This run uses the ASAP7 PDK with modified .lib files. The gates' delay, capacitance and power values were changed, so the results differ from those of the original ASAP7. The other PDK files (.lef, .gds, wire RC) are unchanged.

**src/rtl/spi_pkg.sv**
```systemverilog
// Shared definitions for the SPI slave register file: FSM encoding,
// command-byte field positions and the reserved-bit decode helper.
package spi_pkg;

    localparam int BYTE_W     = 8;
    localparam int CMD_RW_BIT = 7;
    localparam logic RW_READ  = 1'b1;

    localparam logic [2:0] ST_IDLE  = 3'd0;
    localparam logic [2:0] ST_CMD   = 3'd1;
    localparam logic [2:0] ST_WDATA = 3'd2;
    localparam logic [2:0] ST_RDATA = 3'd3;
    localparam logic [2:0] ST_ERR   = 3'd4;

    // True when any bit between the address field and the RW bit is set.
    function automatic logic cmd_rsvd_set(input logic [BYTE_W-1:0] cmd, input int addr_w);
        logic bad;
        bad = 1'b0;
        for (int i = 0; i < CMD_RW_BIT; i++) begin
            if (i >= addr_w && cmd[i]) begin
                bad = 1'b1;
            end
        end
        return bad;
    endfunction

endpackage

```
**src/rtl/spi_sync_edge.sv**
```systemverilog
// N-stage synchronizer for one asynchronous SPI pin, with single-cycle
// rise/fall pulses derived from the synchronized level.
module spi_sync_edge #(
    parameter int   STAGES  = 2,
    parameter logic RST_VAL = 1'b0
) (
    input  logic sclk,
    input  logic rst_n,
    input  logic din,
    output logic rise,
    output logic fall
);

    logic [STAGES-1:0] sync_q, sync_d;
    logic              prev_q, prev_d;

    always_comb begin
        sync_d = {sync_q[STAGES-2:0], din};
        prev_d = sync_q[STAGES-1];
    end

    // NOTE: sequential state uses non-blocking assignments so every flop
    // samples the pre-edge value of its neighbour, forming a true shift chain.
    always_ff @(posedge sclk) begin
        if (!rst_n) begin
            sync_q <= {STAGES{RST_VAL}};
            prev_q <= RST_VAL;
        end else begin
            sync_q <= sync_d;
            prev_q <= prev_d;
        end
    end

    assign rise = sync_q[STAGES-1] & ~prev_q;
    assign fall = ~sync_q[STAGES-1] & prev_q;

endmodule

```
**src/rtl/spi_slave_regfile.sv**
```systemverilog
// SPI mode-0 slave fronting a byte-wide register file. Define
// SPI_SLAVE_AUTOINC_EN to advance the address after every data byte.
module spi_slave_regfile
    import spi_pkg::*;
#(
    parameter int          DEPTH       = 16,
    parameter int          ADDR_W      = 4,
    parameter int          SYNC_STAGES = 2,
    parameter logic [7:0]  RESET_VAL   = 8'h00
) (
    input  logic              sclk,
    input  logic              rst_n,
    input  logic              SPI_SCLK,
    input  logic              SPI_CSN,
    input  logic              SPI_MOSI,
    output logic              SPI_MISO,
    output logic              busy,
    output logic              reg_wr_pulse,
    output logic [ADDR_W-1:0] reg_wr_addr,
    output logic [7:0]        reg_wr_data,
    output logic              cmd_err
);

    logic sclk_rise, sclk_fall, csn_rise, csn_fall;

    spi_sync_edge #(.STAGES(SYNC_STAGES), .RST_VAL(1'b0)) u_sclk_sync (
        .sclk  (sclk),
        .rst_n (rst_n),
        .din   (SPI_SCLK),
        .rise  (sclk_rise),
        .fall  (sclk_fall)
    );

    // CSN resets to "low" so a frame already running at reset release
    // never produces a fall; a new frame needs CSN seen high first.
    spi_sync_edge #(.STAGES(SYNC_STAGES), .RST_VAL(1'b0)) u_csn_sync (
        .sclk  (sclk),
        .rst_n (rst_n),
        .din   (SPI_CSN),
        .rise  (csn_rise),
        .fall  (csn_fall)
    );

    logic [SYNC_STAGES-1:0] mosi_sync_q, mosi_sync_d;
    logic                   mosi_s;

    assign mosi_sync_d = {mosi_sync_q[SYNC_STAGES-2:0], SPI_MOSI};
    assign mosi_s      = mosi_sync_q[SYNC_STAGES-1];

    logic [2:0]          state_q, state_d;
    logic [2:0]          bit_cnt_q, bit_cnt_d;
    logic [BYTE_W-2:0]   shift_q, shift_d;
    logic [BYTE_W-1:0]   tx_q, tx_d;
    logic [ADDR_W-1:0]   addr_q, addr_d;
    logic                miso_q, miso_d;
    logic                wr_pulse_q, wr_pulse_d;
    logic [ADDR_W-1:0]   wr_addr_q, wr_addr_d;
    logic [BYTE_W-1:0]   wr_data_q, wr_data_d;
    logic                cmd_err_q, cmd_err_d;
    logic [BYTE_W-1:0]   regs_q [DEPTH];
    logic [BYTE_W-1:0]   regs_d [DEPTH];

    logic [BYTE_W-1:0]   rx_byte;
    logic [ADDR_W-1:0]   addr_next;

    assign rx_byte = {shift_q, mosi_s};

`ifdef SPI_SLAVE_AUTOINC_EN
    assign addr_next = addr_q + 1'b1;
`else
    assign addr_next = addr_q;
`endif

    // NOTE: every signal gets a default at the top of the block so no path
    // leaves one unassigned, which would otherwise infer a latch.
    always_comb begin
        state_d    = state_q;
        bit_cnt_d  = bit_cnt_q;
        shift_d    = shift_q;
        tx_d       = tx_q;
        addr_d     = addr_q;
        miso_d     = 1'b0;
        wr_pulse_d = 1'b0;
        wr_addr_d  = wr_addr_q;
        wr_data_d  = wr_data_q;
        cmd_err_d  = 1'b0;
        regs_d     = regs_q;

        case (state_q)
            ST_IDLE: begin
                if (csn_fall) begin
                    state_d   = ST_CMD;
                    bit_cnt_d = 3'd0;
                end
            end
            ST_CMD: begin
                if (sclk_rise) begin
                    shift_d   = rx_byte[BYTE_W-2:0];
                    bit_cnt_d = bit_cnt_q + 3'd1;
                    if (bit_cnt_q == 3'd7) begin
                        addr_d = rx_byte[ADDR_W-1:0];
                        if (cmd_rsvd_set(rx_byte, ADDR_W)) begin
                            state_d   = ST_ERR;
                            cmd_err_d = 1'b1;
                        end else if (rx_byte[CMD_RW_BIT] == RW_READ) begin
                            state_d = ST_RDATA;
                            tx_d    = regs_q[rx_byte[ADDR_W-1:0]];
                        end else begin
                            state_d = ST_WDATA;
                        end
                    end
                end
            end
            ST_WDATA: begin
                if (sclk_rise) begin
                    shift_d   = rx_byte[BYTE_W-2:0];
                    bit_cnt_d = bit_cnt_q + 3'd1;
                    if (bit_cnt_q == 3'd7) begin
                        regs_d[addr_q] = rx_byte;
                        wr_pulse_d     = 1'b1;
                        wr_addr_d      = addr_q;
                        wr_data_d      = rx_byte;
                        addr_d         = addr_next;
                    end
                end
            end
            ST_RDATA: begin
                miso_d = miso_q;
                if (sclk_fall) begin
                    miso_d = tx_q[BYTE_W-1];
                    tx_d   = {tx_q[BYTE_W-2:0], 1'b0};
                end
                // Reload on the 8th rise so the following fall presents bit7.
                if (sclk_rise) begin
                    bit_cnt_d = bit_cnt_q + 3'd1;
                    if (bit_cnt_q == 3'd7) begin
                        addr_d = addr_next;
                        tx_d   = regs_q[addr_next];
                    end
                end
            end
            ST_ERR: begin
                miso_d = 1'b0;
            end
            default: begin
                state_d = ST_IDLE;
            end
        endcase

        // Abort wins over the state update but not over a just-committed write.
        if (csn_rise) begin
            state_d = ST_IDLE;
            miso_d  = 1'b0;
        end
    end

    // NOTE: the register file is built from flops, so each entry is reset to
    // RESET_VAL; a RAM macro could not offer that reset value.
    always_ff @(posedge sclk) begin
        if (!rst_n) begin
            mosi_sync_q <= '0;
            state_q     <= ST_IDLE;
            bit_cnt_q   <= 3'd0;
            shift_q     <= '0;
            tx_q        <= '0;
            addr_q      <= '0;
            miso_q      <= 1'b0;
            wr_pulse_q  <= 1'b0;
            wr_addr_q   <= '0;
            wr_data_q   <= '0;
            cmd_err_q   <= 1'b0;
            for (int i = 0; i < DEPTH; i++) begin
                regs_q[i] <= RESET_VAL;
            end
        end else begin
            mosi_sync_q <= mosi_sync_d;
            state_q     <= state_d;
            bit_cnt_q   <= bit_cnt_d;
            shift_q     <= shift_d;
            tx_q        <= tx_d;
            addr_q      <= addr_d;
            miso_q      <= miso_d;
            wr_pulse_q  <= wr_pulse_d;
            wr_addr_q   <= wr_addr_d;
            wr_data_q   <= wr_data_d;
            cmd_err_q   <= cmd_err_d;
            regs_q      <= regs_d;
        end
    end

    assign SPI_MISO     = miso_q;
    assign busy         = (state_q != ST_IDLE);
    assign reg_wr_pulse = wr_pulse_q;
    assign reg_wr_addr  = wr_addr_q;
    assign reg_wr_data  = wr_data_q;
    assign cmd_err      = cmd_err_q;

endmodule

```
**config.mk**
```make
export PLATFORM = asap7
export DESIGN_NAME = spi_slave_regfile
export DESIGN_NICKNAME = d
export VERILOG_FILES = /design/src/rtl/spi_pkg.sv /design/src/rtl/spi_sync_edge.sv /design/src/rtl/spi_slave_regfile.sv
export SDC_FILE = /design/constraint.sdc
export NUM_CORES = 1
export LEC_CHECK = 0
export BUFFER_PORTS_ARGS = -buffer_cell BUFx2_ASAP7_75t_R
export CAP_MARGIN = 10
export CORE_MARGIN = 1
export CORE_UTILIZATION = 53
export CORNER = TC
export CTS_BUF_LIST = BUFx4_ASAP7_75t_R BUFx8_ASAP7_75t_R BUFx16f_ASAP7_75t_R
export CTS_CLUSTER_SIZE = 24
export DETAILED_ROUTE_END_ITERATION = 16
export PLACE_DENSITY = 0.77
export SLEW_MARGIN = 20
export SYNTH_ARGS = -nofsm -noshare
export SYNTH_HDL_FRONTEND = slang
export SYNTH_SLANG_ARGS = --single-unit
export TC_NLDM_LIB_FILES = /design/modified/asap7sc7p5t_AO_RVT_TT_nldm_211120.lib /design/modified/asap7sc7p5t_INVBUF_RVT_TT_nldm_220122.lib /design/modified/asap7sc7p5t_OA_RVT_TT_nldm_211120.lib /design/modified/asap7sc7p5t_SIMPLE_RVT_TT_nldm_211120.lib /design/modified/asap7sc7p5t_SEQ_RVT_TT_nldm_220123.lib
```
**constraint.sdc**
```tcl
# times in ps, capacitances in fF
create_clock -name sclk -period 490 [get_ports sclk]
set_input_delay 73.5 -clock sclk [delete_from_list [all_inputs] [get_ports sclk]]
set_output_delay 73.5 -clock sclk [all_outputs]
set_load 5 [all_outputs]
```
**asap7_excerpts/config.mk**
```make
# Excerpt of asap7/config.mk
# A value set with ?= is a default, which the design's own settings replace.
export DONT_USE_CELLS          = *x1p*_ASAP7* *xp*_ASAP7*
export DONT_USE_CELLS          += SDF* ICG*
export PLACE_DENSITY ?= 0.60
export MIN_ROUTING_LAYER       ?= M2
export MIN_CLK_ROUTING_LAYER   ?= M4
export MAX_ROUTING_LAYER       ?= M7
```
**asap7_excerpts/tech.lef**
```lef
# Excerpt of asap7/lef/asap7_tech_1x_201209.lef
LAYER M1
  TYPE ROUTING ;
  DIRECTION VERTICAL ;
  PITCH 0.036 ;
  WIDTH 0.018 ;
END M1
LAYER M2
  TYPE ROUTING ;
  DIRECTION HORIZONTAL ;
  WIDTH 0.018 ;
  PITCH 0.045 0.036 ;
END M2
LAYER M3
  TYPE ROUTING ;
  DIRECTION VERTICAL ;
  PITCH 0.036 ;
  WIDTH 0.018 ;
END M3
LAYER M4
  TYPE ROUTING ;
  DIRECTION HORIZONTAL ;
  PITCH 0.048 ;
  WIDTH 0.024 ;
END M4
LAYER M5
  TYPE ROUTING ;
  DIRECTION VERTICAL ;
  PITCH 0.048 ;
  WIDTH 0.024 ;
END M5
LAYER M6
  TYPE ROUTING ;
  DIRECTION HORIZONTAL ;
  PITCH 0.064 ;
  WIDTH 0.032 ;
END M6
LAYER M7
  TYPE ROUTING ;
  DIRECTION VERTICAL ;
  PITCH 0.064 ;
  WIDTH 0.032 ;
  TYPE ROUTING ;
  DIRECTION VERTICAL ;
END M7
# Excerpt of asap7/lef/asap7sc7p5t_28_R_1x_220121a.lef
SITE asap7sc7p5t
  CLASS CORE ;
  SIZE 0.054 BY 0.270 ;
END asap7sc7p5t
```
**asap7_excerpts/setRC.tcl**
```tcl
# Excerpt of asap7/setRC.tcl
# kohm/um and fF/um, for estimates until the routed wires are extracted.
set_layer_rc -layer M2 -resistance 4.62311E-02 -capacitance 1.84542E-01
set_layer_rc -layer M3 -resistance 3.63251E-02 -capacitance 1.53955E-01
set_layer_rc -layer M4 -resistance 2.03083E-02 -capacitance 1.89434E-01
set_layer_rc -layer M5 -resistance 1.93005E-02 -capacitance 1.71593E-01
set_layer_rc -layer M6 -resistance 1.18619E-02 -capacitance 1.76146E-01
set_layer_rc -layer M7 -resistance 1.25311E-02 -capacitance 1.47030E-01
set_wire_rc -signal -resistance 3.23151E-02 -capacitance 1.73323E-01
set_wire_rc -clock -resistance 5.13971E-02 -capacitance 1.44549E-01
```
**asap7_excerpts/modified/cells.lib**
```liberty
/* modified .lib: these are not the original PDK's values */
/* Excerpt of the modified library that the flow read. It holds, for a selection of cell families,
   the type with the most total area after synthesis (run 1). Some cells of the worst setup path
   after layout (run 1) are included. Some of that path's arcs have their delay table, with only the
   index points near the path's slews and loads. Of an arc's conditions, only those that set its
   delay on the path are kept. Further tables are examples, with their first few index points only.
   Units and nominal conditions, the same in each file, are given once. Other cells, attributes and
   tables are omitted. */
/* /design/modified/asap7sc7p5t_AO_RVT_TT_nldm_211120.lib (modified) */
library (asap7sc7p5t_AO_RVT_TT_nldm_211120) {
  delay_model : table_lookup;
  capacitive_load_unit (1,ff);
  leakage_power_unit : "1pW";
  time_unit : "1ps";
  voltage_unit : "1V";
  nom_voltage : 0.7;
  lu_table_template (delay_template_7x7_x1) {
    variable_1 : input_net_transition;
    variable_2 : total_output_net_capacitance;
  }
  cell (AO21x1_ASAP7_75t_R) {
    area : 0.08748;
    leakage_power () {
      value : 171.08;
    }
    pin (Y) {
      direction : output;
      function : "(A1 * A2) + (B)";
      max_capacitance : 46.08;
      timing () {
        related_pin : "A1";
        timing_sense : positive_unate;
        timing_type : combinational;
        cell_rise (delay_template_7x7_x1) {
          index_1 ("5, 10");
          index_2 ("0.72, 1.44");
          values ( \
            "15.8188, 18.9236", \
            "16.8699, 19.9732" \
          );
        }
      }
    }
    pin (A1) {
      direction : input;
      capacitance : 0.700592;
      rise_capacitance : 0.700592;
      fall_capacitance : 0.689824;
    }
    pin (A2) {
      direction : input;
      capacitance : 0.718225;
      rise_capacitance : 0.718225;
      fall_capacitance : 0.717709;
    }
    pin (B) {
      direction : input;
      capacitance : 0.719129;
      rise_capacitance : 0.711283;
      fall_capacitance : 0.719129;
    }
  }
}
/* /design/modified/asap7sc7p5t_INVBUF_RVT_TT_nldm_220122.lib (modified) */
library (asap7sc7p5t_INVBUF_RVT_TT_nldm_211120) {
  lu_table_template (delay_template_7x7_x1) {
    variable_1 : input_net_transition;
    variable_2 : total_output_net_capacitance;
  }
  cell (BUFx2_ASAP7_75t_R) {
    area : 0.0729;
    leakage_power () {
      value : 140.519;
    }
    pin (Y) {
      direction : output;
      function : "A";
      max_capacitance : 92.16;
    }
    pin (A) {
      direction : input;
      capacitance : 0.544965;
      rise_capacitance : 0.544965;
      fall_capacitance : 0.544915;
    }
  }
  cell (BUFx6f_ASAP7_75t_R) {
    area : 0.1458;
    pin (Y) {
      direction : output;
      function : "A";
      max_capacitance : 184.32;
      timing () {
        related_pin : "A";
        timing_sense : positive_unate;
        timing_type : combinational;
        cell_fall (delay_template_7x7_x1) {
          index_1 ("10, 20, 40, 80");
          index_2 ("5.76, 11.52, 23.04");
          values ( \
            "28.3094, 33.6591, 43.2036", \
            "33.34, 38.6903, 48.2121", \
            "42.0353, 47.5714, 57.1713", \
            "54.1209, 59.8881, 69.7366" \
          );
        }
      }
    }
    pin (A) {
      direction : input;
      capacitance : 1.22693;
      rise_capacitance : 1.22572;
      fall_capacitance : 1.22693;
    }
  }
  cell (INVx1_ASAP7_75t_R) {
    area : 0.04374;
    leakage_power () {
      value : 49.624;
    }
    pin (Y) {
      direction : output;
      function : "!A";
      max_capacitance : 46.08;
      timing () {
        related_pin : "A";
        timing_sense : negative_unate;
        timing_type : combinational;
        cell_rise (delay_template_7x7_x1) {
          index_1 ("5, 10");
          index_2 ("0.72, 1.44");
          values ( \
            "6.76901, 9.64443", \
            "8.52537, 11.3836" \
          );
        }
      }
    }
    pin (A) {
      direction : input;
      capacitance : 0.849301;
      rise_capacitance : 0.849301;
      fall_capacitance : 0.848916;
    }
  }
}
/* /design/modified/asap7sc7p5t_OA_RVT_TT_nldm_211120.lib (modified) */
library (asap7sc7p5t_OA_RVT_TT_nldm_211120) {
  lu_table_template (delay_template_7x7_x1) {
    variable_1 : input_net_transition;
    variable_2 : total_output_net_capacitance;
  }
  power_lut_template (power_template_7x7_x1) {
    variable_1 : input_transition_time;
    variable_2 : total_output_net_capacitance;
  }
  cell (OA211x2_ASAP7_75t_R) {
    area : 0.11664;
    leakage_power () {
      value : 179.044;
    }
    pin (Y) {
      direction : output;
      function : "(A1 * B * C) + (A2 * B * C)";
      max_capacitance : 92.16;
      timing () {
        related_pin : "B";
        timing_sense : positive_unate;
        timing_type : combinational;
        when : "(A1 * !A2 * C)";
        cell_rise (delay_template_7x7_x1) {
          index_1 ("20, 40");
          index_2 ("1.44, 2.88");
          values ( \
            "31.1624, 35.3852", \
            "35.9807, 40.1257" \
          );
        }
      }
      internal_power () {
        related_pin : "C";
        when : "(!A1 * A2 * B)";
        rise_power (power_template_7x7_x1) {
          index_1 ("5, 10");
          index_2 ("1.44, 2.88");
          values ( \
            "0.311991, 0.322239", \
            "0.308723, 0.319202" \
          );
        }
      }
    }
    pin (A1) {
      direction : input;
      capacitance : 0.614996;
      rise_capacitance : 0.608735;
      fall_capacitance : 0.614996;
    }
    pin (A2) {
      direction : input;
      capacitance : 0.651304;
      rise_capacitance : 0.65098;
      fall_capacitance : 0.651304;
    }
    pin (B) {
      direction : input;
      capacitance : 0.496203;
      rise_capacitance : 0.496203;
      fall_capacitance : 0.488312;
    }
    pin (C) {
      direction : input;
      capacitance : 0.509612;
      rise_capacitance : 0.509612;
      fall_capacitance : 0.498779;
    }
  }
}
/* /design/modified/asap7sc7p5t_SIMPLE_RVT_TT_nldm_211120.lib (modified) */
library (asap7sc7p5t_SIMPLE_RVT_TT_nldm_211120) {
  lu_table_template (delay_template_7x7_x1) {
    variable_1 : input_net_transition;
    variable_2 : total_output_net_capacitance;
  }
  power_lut_template (power_template_7x7_x1) {
    variable_1 : input_transition_time;
    variable_2 : total_output_net_capacitance;
  }
  cell (AND2x2_ASAP7_75t_R) {
    area : 0.08748;
    leakage_power () {
      value : 142.297;
    }
    pin (Y) {
      direction : output;
      function : "(A * B)";
      max_capacitance : 92.16;
      timing () {
        related_pin : "A";
        timing_sense : positive_unate;
        timing_type : combinational;
        cell_rise (delay_template_7x7_x1) {
          index_1 ("5, 10");
          index_2 ("1.44, 2.88");
          values ( \
            "18.2481, 21.613", \
            "19.3856, 22.7404" \
          );
        }
      }
    }
    pin (A) {
      direction : input;
      capacitance : 0.575158;
      rise_capacitance : 0.575158;
      fall_capacitance : 0.559423;
    }
    pin (B) {
      direction : input;
      capacitance : 0.626323;
      rise_capacitance : 0.62597;
      fall_capacitance : 0.626323;
    }
  }
  cell (NAND2x1_ASAP7_75t_R) {
    area : 0.08748;
    leakage_power () {
      value : 139.59;
    }
    pin (Y) {
      direction : output;
      function : "(!A) + (!B)";
      max_capacitance : 46.08;
      timing () {
        related_pin : "B";
        timing_sense : negative_unate;
        timing_type : combinational;
        cell_rise (delay_template_7x7_x1) {
          index_1 ("80, 160, 320");
          index_2 ("0.72, 1.44");
          values ( \
            "18.5976, 23.6363", \
            "25.7921, 32.5644", \
            "36.5916, 45.406" \
          );
        }
      }
      internal_power () {
        related_pin : "B";
        rise_power (power_template_7x7_x1) {
          index_1 ("5, 10, 20");
          index_2 ("0.72, 1.44, 2.88");
          values ( \
            "0.234613, 0.243946, 0.251505", \
            "0.225383, 0.232695, 0.241153", \
            "0.216252, 0.221816, 0.230244" \
          );
        }
      }
    }
    pin (A) {
      direction : input;
      capacitance : 1.31694;
      rise_capacitance : 1.31694;
      fall_capacitance : 1.26878;
    }
    pin (B) {
      direction : input;
      capacitance : 1.31714;
      rise_capacitance : 1.31516;
      fall_capacitance : 1.31714;
    }
  }
  cell (NOR2x1_ASAP7_75t_R) {
    area : 0.08748;
    leakage_power () {
      value : 123.094;
    }
    pin (Y) {
      direction : output;
      function : "(!A * !B)";
      max_capacitance : 46.08;
      timing () {
        related_pin : "A";
        timing_sense : negative_unate;
        timing_type : combinational;
        cell_rise (delay_template_7x7_x1) {
          index_1 ("5, 10, 20");
          index_2 ("0.72, 1.44, 2.88");
          values ( \
            "10.4457, 13.6034, 19.8241", \
            "12.138, 15.3206, 21.5736", \
            "14.8248, 18.3663, 24.6529" \
          );
        }
      }
    }
    pin (A) {
      direction : input;
      capacitance : 1.21165;
      rise_capacitance : 1.16613;
      fall_capacitance : 1.21165;
    }
    pin (B) {
      direction : input;
      capacitance : 1.23079;
      rise_capacitance : 1.23079;
      fall_capacitance : 1.2278;
    }
  }
  cell (OR3x1_ASAP7_75t_R) {
    area : 0.08748;
    leakage_power () {
      value : 159.046;
    }
    pin (Y) {
      direction : output;
      function : "(A) + (B) + (C)";
      max_capacitance : 46.08;
    }
    pin (A) {
      direction : input;
      capacitance : 0.609254;
      rise_capacitance : 0.609254;
      fall_capacitance : 0.607094;
    }
    pin (B) {
      direction : input;
      capacitance : 0.569654;
      rise_capacitance : 0.557995;
      fall_capacitance : 0.569654;
    }
    pin (C) {
      direction : input;
      capacitance : 0.569948;
      rise_capacitance : 0.557202;
      fall_capacitance : 0.569948;
    }
  }
  cell (OR4x1_ASAP7_75t_R) {
    area : 0.10206;
    pin (Y) {
      direction : output;
      function : "(A) + (B) + (C) + (D)";
      max_capacitance : 46.08;
      timing () {
        related_pin : "C";
        timing_sense : positive_unate;
        timing_type : combinational;
        cell_fall (delay_template_7x7_x1) {
          index_1 ("20, 40");
          index_2 ("5.76, 11.52");
          values ( \
            "91.7532, 121.507", \
            "97.5099, 127.316" \
          );
        }
      }
      timing () {
        related_pin : "D";
        timing_sense : positive_unate;
        timing_type : combinational;
        cell_fall (delay_template_7x7_x1) {
          index_1 ("10, 20, 40");
          index_2 ("0.72, 1.44, 2.88");
          values ( \
            "56.9037, 63.0316, 72.9945", \
            "59.719, 65.8784, 75.8402", \
            "64.8714, 71.0129, 80.9242" \
          );
        }
      }
    }
    pin (A) {
      direction : input;
      capacitance : 0.61406;
      rise_capacitance : 0.61406;
      fall_capacitance : 0.610273;
    }
    pin (B) {
      direction : input;
      capacitance : 0.568411;
      rise_capacitance : 0.557306;
      fall_capacitance : 0.568411;
    }
    pin (C) {
      direction : input;
      capacitance : 0.56421;
      rise_capacitance : 0.55314;
      fall_capacitance : 0.56421;
    }
    pin (D) {
      direction : input;
      capacitance : 0.584249;
      rise_capacitance : 0.571436;
      fall_capacitance : 0.584249;
    }
  }
  cell (OR5x1_ASAP7_75t_R) {
    area : 0.11664;
    pin (Y) {
      direction : output;
      function : "(A) + (B) + (C) + (D) + (E)";
      max_capacitance : 46.08;
      timing () {
        related_pin : "B";
        timing_sense : positive_unate;
        timing_type : combinational;
        cell_fall (delay_template_7x7_x1) {
          index_1 ("10, 20, 40");
          index_2 ("1.44, 2.88, 5.76");
          values ( \
            "69.2913, 80.224, 98.1669", \
            "72.5027, 83.447, 101.373", \
            "79.0345, 89.9696, 107.888" \
          );
        }
      }
    }
    pin (A) {
      direction : input;
      capacitance : 0.532161;
      rise_capacitance : 0.532161;
      fall_capacitance : 0.530756;
    }
    pin (B) {
      direction : input;
      capacitance : 0.483757;
      rise_capacitance : 0.471901;
      fall_capacitance : 0.483757;
    }
    pin (C) {
      direction : input;
      capacitance : 0.482046;
      rise_capacitance : 0.46985;
      fall_capacitance : 0.482046;
    }
    pin (D) {
      direction : input;
      capacitance : 0.482695;
      rise_capacitance : 0.470752;
      fall_capacitance : 0.482695;
    }
    pin (E) {
      direction : input;
      capacitance : 0.521122;
      rise_capacitance : 0.508314;
      fall_capacitance : 0.521122;
    }
  }
  cell (XNOR2x2_ASAP7_75t_R) {
    area : 0.16038;
    leakage_power () {
      value : 331.152;
    }
    pin (Y) {
      direction : output;
      function : "(A * B) + (!A * !B)";
      max_capacitance : 92.16;
      timing () {
        related_pin : "A";
        timing_sense : positive_unate;
        timing_type : combinational;
        when : "B";
        cell_rise (delay_template_7x7_x1) {
          index_1 ("5, 10, 20");
          index_2 ("1.44, 2.88");
          values ( \
            "23.6847, 27.6819", \
            "24.9335, 28.9302", \
            "27.3651, 31.3484" \
          );
        }
      }
    }
    pin (A) {
      direction : input;
      capacitance : 1.2839;
      rise_capacitance : 1.27828;
      fall_capacitance : 1.2839;
    }
    pin (B) {
      direction : input;
      capacitance : 1.24126;
      rise_capacitance : 1.24126;
      fall_capacitance : 1.10322;
    }
  }
}
/* /design/modified/asap7sc7p5t_SEQ_RVT_TT_nldm_220123.lib (modified) */
library (asap7sc7p5t_SEQ_RVT_TT_nldm_220123) {
  lu_table_template (delay_template_7x7) {
    variable_1 : input_net_transition;
    variable_2 : total_output_net_capacitance;
  }
  power_lut_template (passive_power_template_7x1) {
    variable_1 : input_transition_time;
  }
  cell (DFFHQNx1_ASAP7_75t_R) {
    area : 0.2916;
    leakage_power () {
      value : 222.845;
    }
    pin (QN) {
      direction : output;
      function : "IQN";
      max_capacitance : 46.08;
      timing () {
        related_pin : "CLK";
        timing_sense : non_unate;
        timing_type : rising_edge;
        cell_fall (delay_template_7x7) {
          index_1 ("10, 20, 40, 80");
          index_2 ("0.72, 1.44, 2.88");
          values ( \
            "49.0207, 54.4612, 63.1104", \
            "52.423, 57.865, 66.5125", \
            "58.2861, 63.7197, 72.3654", \
            "66.3023, 71.7656, 80.4161" \
          );
        }
      }
    }
    pin (CLK) {
      direction : input;
      capacitance : 0.621904;
      rise_capacitance : 0.621552;
      fall_capacitance : 0.621904;
      internal_power () {
        when : "(!D * !QN)";
        fall_power (passive_power_template_7x1) {
          index_1 ("5, 10, 20");
          values ( \
            "0.591052, 0.587517, 0.581441" \
          );
        }
      }
    }
    pin (D) {
      direction : input;
      capacitance : 0.732057;
      rise_capacitance : 0.732057;
      fall_capacitance : 0.727975;
    }
    ff (IQN,IQNN) {
      clocked_on : "CLK";
      next_state : "!D";
    }
  }
}
```
# results with the modified .lib
# Cells and area after synthesis (run 1), for the excerpt's cell types
[synth_cells_by_type]
columns = ["cell_type", "count", "total_area_um2"]
rows = [
  ["DFFHQNx1", 176, 51.322],
  ["OA211x2", 211, 24.611],
  ["NAND2x1", 186, 16.271],
  ["AO21x1", 79, 6.911],
  ["BUFx2", 89, 6.488],
  ["AND2x2", 74, 6.474],
  ["INVx1", 73, 3.193],
  ["OR3x1", 33, 2.887],
  ["OR4x1", 20, 2.041],
  ["NOR2x1", 18, 1.575],
  ["BUFx6f", 10, 1.458],
  ["OR5x1", 2, 0.233],
  ["XNOR2x2", 1, 0.160],
  ["other types (13)", 156, 17.700],
  ["all cells", 1128, 141.324],
]

# Slew, load and delay along the final worst setup path (run 1)
# With extracted wires. A load is pins plus wire; the timer also models wire resistance, so a delay can differ from the table's value at that load.
[layout_path_start]
path_kind = "register -> register"
launch_clock_arrival_ps = 162.5
[layout_path_arcs]
columns = ["cell_type", "arc", "edge_in_out", "wire_delay_in_ps", "input_slew_ps", "fanout", "load_cap_fF", "cell_delay_ps", "out_arrival_ps"]
rows = [
  ["DFFHQNx1", "CLK->QN", "rise->fall", 0.0, 25.7, 3, 2.57, 66.3, 228.7],
  ["OR5x1", "B->Y", "fall->fall", 0.1, 34.6, 2, 1.73, 79.4, 308.2],
  ["OR4x1", "D->Y", "fall->fall", 0.2, 36.3, 1, 1.32, 69.0, 377.5],
  ["BUFx6f", "A->Y", "fall->fall", 0.1, 28.6, 21, 15.77, 42.5, 420.1],
  ["OR4x1", "C->Y", "fall->fall", 2.8, 37.9, 8, 11.50, 126.0, 548.8],
  ["NAND2x1", "B->Y", "fall->rise", 0.7, 135.5, 1, 0.73, 23.7, 573.2],
  ["OA211x2", "B->Y", "rise->rise", 0.1, 25.4, 1, 0.98, 31.1, 604.4],
]
[layout_capture]
t_arrival_ps = 604.5
t_required_ps = 634.4
slack_ps = 29.9

# results with the modified .lib
==> impl_metrics.toml, run 1 <==
[run_status]
status = "complete, no violations"

[route]
vias = 10500
drtAntennaViolNets = 0
wl_per_cell_um = 2.57
drt_iter0_markers = 315
wirelength_um = 3180
vias_per_cell = 8.47
drc = 0
first_pass_iters = 4

[timing]
relSlewSlack = 0.301
finalHoldViolCount = 0
rsz0062_at_grt = "false"
finClkSkew_ps = 12.4
fmax_ghz = 2.17
finalSetupViolations = 0
finalSetupTns_ps = 0
fin_crit_ps = 460
tightest_slew_ps = 224
finalCritPeriodShare = 0.939
drv_slew = 0

[layout]
diodes = 0
final_cells = 1240
num-nets-final = 1113
final_cell_mix = "OA211x2 (211), NAND2x1 (186), DFFHQNx1 (173)"
layout_commonest_cell = "OA211x2"
fill_cells = 1288
synthToLayoutAreaGrowth_pct = 5.91
drive_gt1_frac = 0.406

[floorplan]
start_util = 0.537
die_x_um = 18.3
die_y_um = 18.3
core.rowCount = 60
num_io_pins = 21
dieArea_sq_um = 336
core_area_sq_um = 263

[pwr]
switchingPower_uw = 254
p_comb_frac = 0.034
power_density_nw_per_um2 = 8120
swShare = 0.209
p_clk_frac = 0.607
power.leakage_nw = 186
vdd_drop_max_mv = 5.33
seqPwrFrac = 0.359
internal-power_uw = 961

[placed_design]
place.gp.congestion = 0.587
port-buffer-count = 20
dp_hpwl_um = 2020
dpl.cell_count = 1199

[cts]
cts_tree = "done"
cts-root-buf = "BUFx4"
clock-sinks = 176
worstSkewPairLatency_ps = 166
cts_htree_levels = 4
cts_buffers = 17
cts_max_path_buffers = 2
clk_transition_reported_paths_ps = 26

[logic_synthesis]
ys_seq_area_frac = 0.363
synthCells = 1128
syn_area_sq_um = 141
yosys_warnings = 1
avgSynthCellArea_sq_um = 0.125
yosys.cell_types.count = 26
ys_seq_elements = 176
synthesis.nets = 1133

[hold_path]
hp-class = "input port to flop"

[grt]
grt_overflow = 0
grt_pass1_vias = 9078
grt_start_max_net_pins = 74
grt_pass1_wl_um = 4910
grt.total_usage = 0.113

[worst_setup_path]
crit_path_frequent_cell = "OR4x1"
cpPeakStageDelay_ps = 126
start_kind = "flop"
crit_fanout = 21
critical_path.cell_chain = "OR5x1, OR4x1, BUFx6f, OR4x1, NAND2x1, OA211x2"
crit_slowest_cell = "OR4x1"
required_ps = 634
worstSetupPathType = "flop to flop"
cp.arrival_ps = 604
crit_path_end_kind = "flop"

[flow_run]
maxCapViolCount = 0
-- critical path: cells and delay by family (launching register included) --
family / cells / cell delay, ps
compound gates: 1 / 31
simple gates: 4 / 298
buf+inv: 1 / 43
flops: 1 / 66
-- through the flow --
stage / util / total power, mW / hold slack [ps] / worst slack [ps] / cell area, sq um
2_1_floorplan: - / 0.490 / 54.5 / 7.48 / 141
5_1_grt: 0.568 / 1.23 / 4.20 / 17.1 / 150
3_3_place_gp: 0.538 / 0.494 / 57.2 / 42.0 / 142
4_1_cts: 0.568 / 1.21 / 5.12 / 30.4 / 150
3_5_place_dp: 0.538 / 0.494 / 55.0 / 37.2 / 142
6_report: 0.568 / 1.22 / 8.03 / 29.9 / 150
-- layout make-up --
cell class / count / area, sq um / area share
multi-input cells: 762 / 76.9 / 0.514
flip-flops and latches: 176 / 51.4 / 0.343
repair buffers: 78 / 7.23 / 0.0483
clock buffers: 19 / 5.58 / 0.0373
well taps: 120 / 3.50 / 0.0234
inverters: 73 / 3.24 / 0.0216
clock inverters: 12 / 1.81 / 0.0121
-- registers in the layout (all words and copies together) (netlist names) --
signal and count:
u_sclk_sync.sync_q 2, reg_wr_addr 4, reg_wr_pulse 1, shift_q 7, reg_wr_data 8, u_csn_sync.sync_q 2
tx_q 8, bit_cnt_q 3, u_sclk_sync.prev_q 1, mosi_sync_q 2, state_q 3, SPI_MISO 1
addr_next 4, u_csn_sync.prev_q 1, regs_q 128, cmd_err 1
-- layer usage --
metal / vias up / track usage / routed length, um
M1: 3930 / - / -
M6: 2 / 0.000183 / 0
M3: 793 / 0.220 / 1540
M4: 59 / 0.0226 / 381
M7: - / 0.00117 / 3
M5: 2 / 0.0209 / 43
M2: 5717 / 0.286 / 1210
-- kinds of logic (layout without fill, tap and decap cells) --
kind of cell,after synthesis,after routing,share of synthesized area
XOR/XNOR,1,1,0.00113
AND/OR/NAND/NOR,382,382,0.241
AO/OA/AOI/OAI,379,379,0.302
buffers and inverters,190,182,0.0924
flip-flops,176,176,0.363
-- power by group through the flow --
stage	clock, mW	combinational (mW)	sequential (mW)
floorplan	0	0.0348	0.455
global placement	0	0.0384	0.456
detailed placement	0	0.0386	0.456
CTS	0.737	0.0408	0.436
global route	0.753	0.0424	0.436
finish	0.738	0.0412	0.436
-- cells in the mapped netlist --
master    instances  area (sq um)
OA21x2           28          2.86
OA211x2         211          24.6
NOR2x1           18          1.57
AND3x1           15          1.31
AND4x1            5         0.510
OAI21x1          15          1.75
AOI211x1          5         0.875
BUFx2            89          6.49
BUFx12f           2         0.525
OR3x1            33          2.89
OR4x1            20          2.04
AND2x2           74          6.47
BUFx3            16          1.40
NOR3x1            2         0.321
DFFHQNx1        176          51.3
OR2x2            24          2.10
AOI22x1           4         0.583
OR5x1             2         0.233
INVx1            73          3.19
AO22x1           16          2.10
BUFx6f           10          1.46
AO21x1           79          6.91
XNOR2x2           1         0.160
NAND2x1         186          16.3
OR3x2             3         0.306
AO221x1          21          3.06
-- path summary, 6_finish.rpt --
| kind | startpoint | to | slack [ps] | depth (start not counted) |
|---|---|---|---|---|
| hold reg to reg | u_sclk_sync.sync_q[0]$_SDFF_PN0_ | u_sclk_sync.sync_q[1]$_SDFF_PN0_ | 48 | 1 |
| hold / removal | SPI_MOSI | mosi_sync_q[0]$_SDFF_PN0_ | 8 | 5 |
| setup / recovery | bit_cnt_q[2]$_SDFFE_PN0P_ | regs_q[38]$_SDFFE_PN0P_ | 30 | 6 |
| setup reg to reg | bit_cnt_q[2]$_SDFFE_PN0P_ | regs_q[38]$_SDFFE_PN0P_ | 30 | 6 |
-- what timing repair did --
action,4_1_cts,5_1_grt
resized for setup,0,0
hold buffers,10,0
setup buffers,0,0
hold endpoints to repair,4,0
Note: power is estimated with default switching activity, not from simulation.
==> inputs of run 2 (changes only) <==
--- a/config.mk
+++ b/config.mk
@@ -8,12 +8,12 @@
 export BUFFER_PORTS_ARGS = -buffer_cell BUFx2_ASAP7_75t_R
 export CAP_MARGIN = 10
 export CORE_MARGIN = 1
-export CORE_UTILIZATION = 53
+export CORE_UTILIZATION = 56
 export CORNER = TC
 export CTS_BUF_LIST = BUFx4_ASAP7_75t_R BUFx8_ASAP7_75t_R BUFx16f_ASAP7_75t_R
 export CTS_CLUSTER_SIZE = 24
 export DETAILED_ROUTE_END_ITERATION = 16
-export PLACE_DENSITY = 0.77
+export PLACE_DENSITY = 0.81
 export SLEW_MARGIN = 20
 export SYNTH_ARGS = -nofsm -noshare
 export SYNTH_HDL_FRONTEND = slang
# results with the modified .lib
==> impl_metrics.toml, run 2 (synthesis gave the netlist of run 1 again) <==
[run_status]
status = "complete, no violations"

[cts]
cts_buffers = 17
cts-root-buf = "BUFx4"
clk_transition_reported_paths_ps = 30
cts_tree = "done"
cts_setup_buffers = 0
clock-sinks = 176
cts_max_path_buffers = 2
cts_htree_levels = 4
cts_resized = 0
worstSkewPairLatency_ps = 169

[grt]
grt_overflow = 0
grt_pass1_wl_um = 4880
grt_pass1_vias = 9012
grt.total_usage = 0.118
grt_start_max_net_pins = 57

[timing]
rsz0062_at_grt = "false"
finalHoldViolCount = 0
finalSetupTns_ps = 0
setup_slack_ps = 10.1
tightest_slew_ps = 220
finalCritPeriodShare = 0.979
fmax_ghz = 2.08
finClkSkew_ps = 16.5
holdWs_ps = 5.71
fin_crit_ps = 480
drv_slew = 0
finalSetupViolations = 0
relSlewSlack = 0.314

[layout]
num-nets-final = 1111
utilization = 0.608
drive_gt1_frac = 0.406
diodes = 0
synthToLayoutAreaGrowth_pct = 6.61
layout_commonest_cell = "OA211x2"
largest_register_ffs = 128
final_area_sq_um = 151
final_cells = 1235
top_register = "regs_q"
fill_cells = 1185
final_cell_mix = "OA211x2 (211), NAND2x1 (186), DFFHQNx1 (173)"

[worst_setup_path]
start_kind = "flop"
worstReg2RegStart = "bit_cnt_q[0]$_SDFFE_PN0P_"
worstSetupPathType = "flop to flop"
crit_fanout = 21
required_ps = 635
reg2reg_depth = 7
r2r_end = "regs_q[6]$_SDFFE_PN0P_"
cp.arrival_ps = 625
reg2reg_slack_ps = 10
crit_path_end_kind = "flop"

[route]
wirelength_um = 3190
drtAntennaViolNets = 0
drc = 0
first_pass_iters = 6
drt_iter0_markers = 327
wl_per_cell_um = 2.58
vias_per_cell = 8.54
vias = 10500

[pwr]
power_density_nw_per_um2 = 8090
power_mw = 1.22
vdd_drop_max_mv = 4.68
power.leakage_nw = 187

[floorplan]
core.rowCount = 58
die_x_um = 17.9
num_io_pins = 21
dieArea_sq_um = 320
die_y_um = 17.9
start_util = 0.570
core_area_sq_um = 248

[flow_run]
maxCapViolCount = 0

[placed_design]
port-buffer-count = 20
place_ws_ps = 32.0
dpl.cell_count = 1192
place.gp.congestion = 0.617
dp_hpwl_um = 2010
place_area_sq_um = 141

[hold_path]
hold_depth = 5
min_to = "u_sclk_sync.sync_q[0]$_SDFF_PN0_"
hp-start = "SPI_SCLK"
hp-class = "input port to flop"
==> run 2: cell types whose count changed in the layout (fill, tap and decap cells not counted), moves of 2 or more <==
cell | previous run | this run
BUFx8 | 2 | 0
INVx4 | 2 | 0
CKINVDCx8 | 0 | 2
BUFx3 | 39 | 37
CKINVDCx5p33 | 2 | 4
BUFx6f | 8 | 6
==> run 2: worst max-delay path by stage <==
stage,start,end,slack [ps],depth (start not counted)
after floorplan,bit_cnt_q[0]$_SDFFE_PN0P_,regs_q[126]$_SDFFE_PN0P_,7,9
after global routing,bit_cnt_q[2]$_SDFFE_PN0P_,regs_q[6]$_SDFFE_PN0P_,4,7
after detailed placement,bit_cnt_q[2]$_SDFFE_PN0P_,regs_q[4]$_SDFFE_PN0P_,32,7
after CTS,bit_cnt_q[2]$_SDFFE_PN0P_,regs_q[6]$_SDFFE_PN0P_,20,7
after global placement,bit_cnt_q[2]$_SDFFE_PN0P_,regs_q[7]$_SDFFE_PN0P_,37,7
final,bit_cnt_q[0]$_SDFFE_PN0P_,regs_q[6]$_SDFFE_PN0P_,10,7
==> run 2: worst max-delay path, stage by stage, from the launching register on <==
cell and delay (ps):
DFFHQNx1 60, OR5x1 84, OR4x1 69, BUFx6f 43, OR5x1 80, BUFx3 61, NAND2x1 19, OA211x2 30
==> run 2: timing repair <==
action	4_1_cts	5_1_grt
endpoints found under the setup margin	0	0
hold buffers	10	1
endpoints found under the hold margin	9	1
==> run 2: power breakdown <==
part           leakage (nW)  internal (mW)  switching, mW  total, mW
Sequential             37.6          0.435       0.000934      0.436
Combinational           139         0.0218         0.0189     0.0409
Clock                  10.5          0.490          0.251      0.741
Total                   187          0.947          0.271       1.22
==> run 2: final cells by class <==
class                   instances  area, sq um  area share
well taps                     116         3.38      0.0225
repair buffers                 76         7.28      0.0483
multi-input cells             762         76.9       0.511
flip-flops and latches        176         51.4       0.341
clock inverters                15         3.22      0.0214
inverters                      73         3.24      0.0215
clock buffers                  17         5.23      0.0347
==> run 2: routing by layer <==
layer / up-vias / GRT usage / routed length, um
M5: 2 / 0.0200 / 46
M7: - / 0.00159 / 5
M1: 3927 / - / -
M6: 2 / 0 / 0
M4: 60 / 0.0268 / 413
M2: 5720 / 0.287 / 1150
M3: 832 / 0.239 / 1580
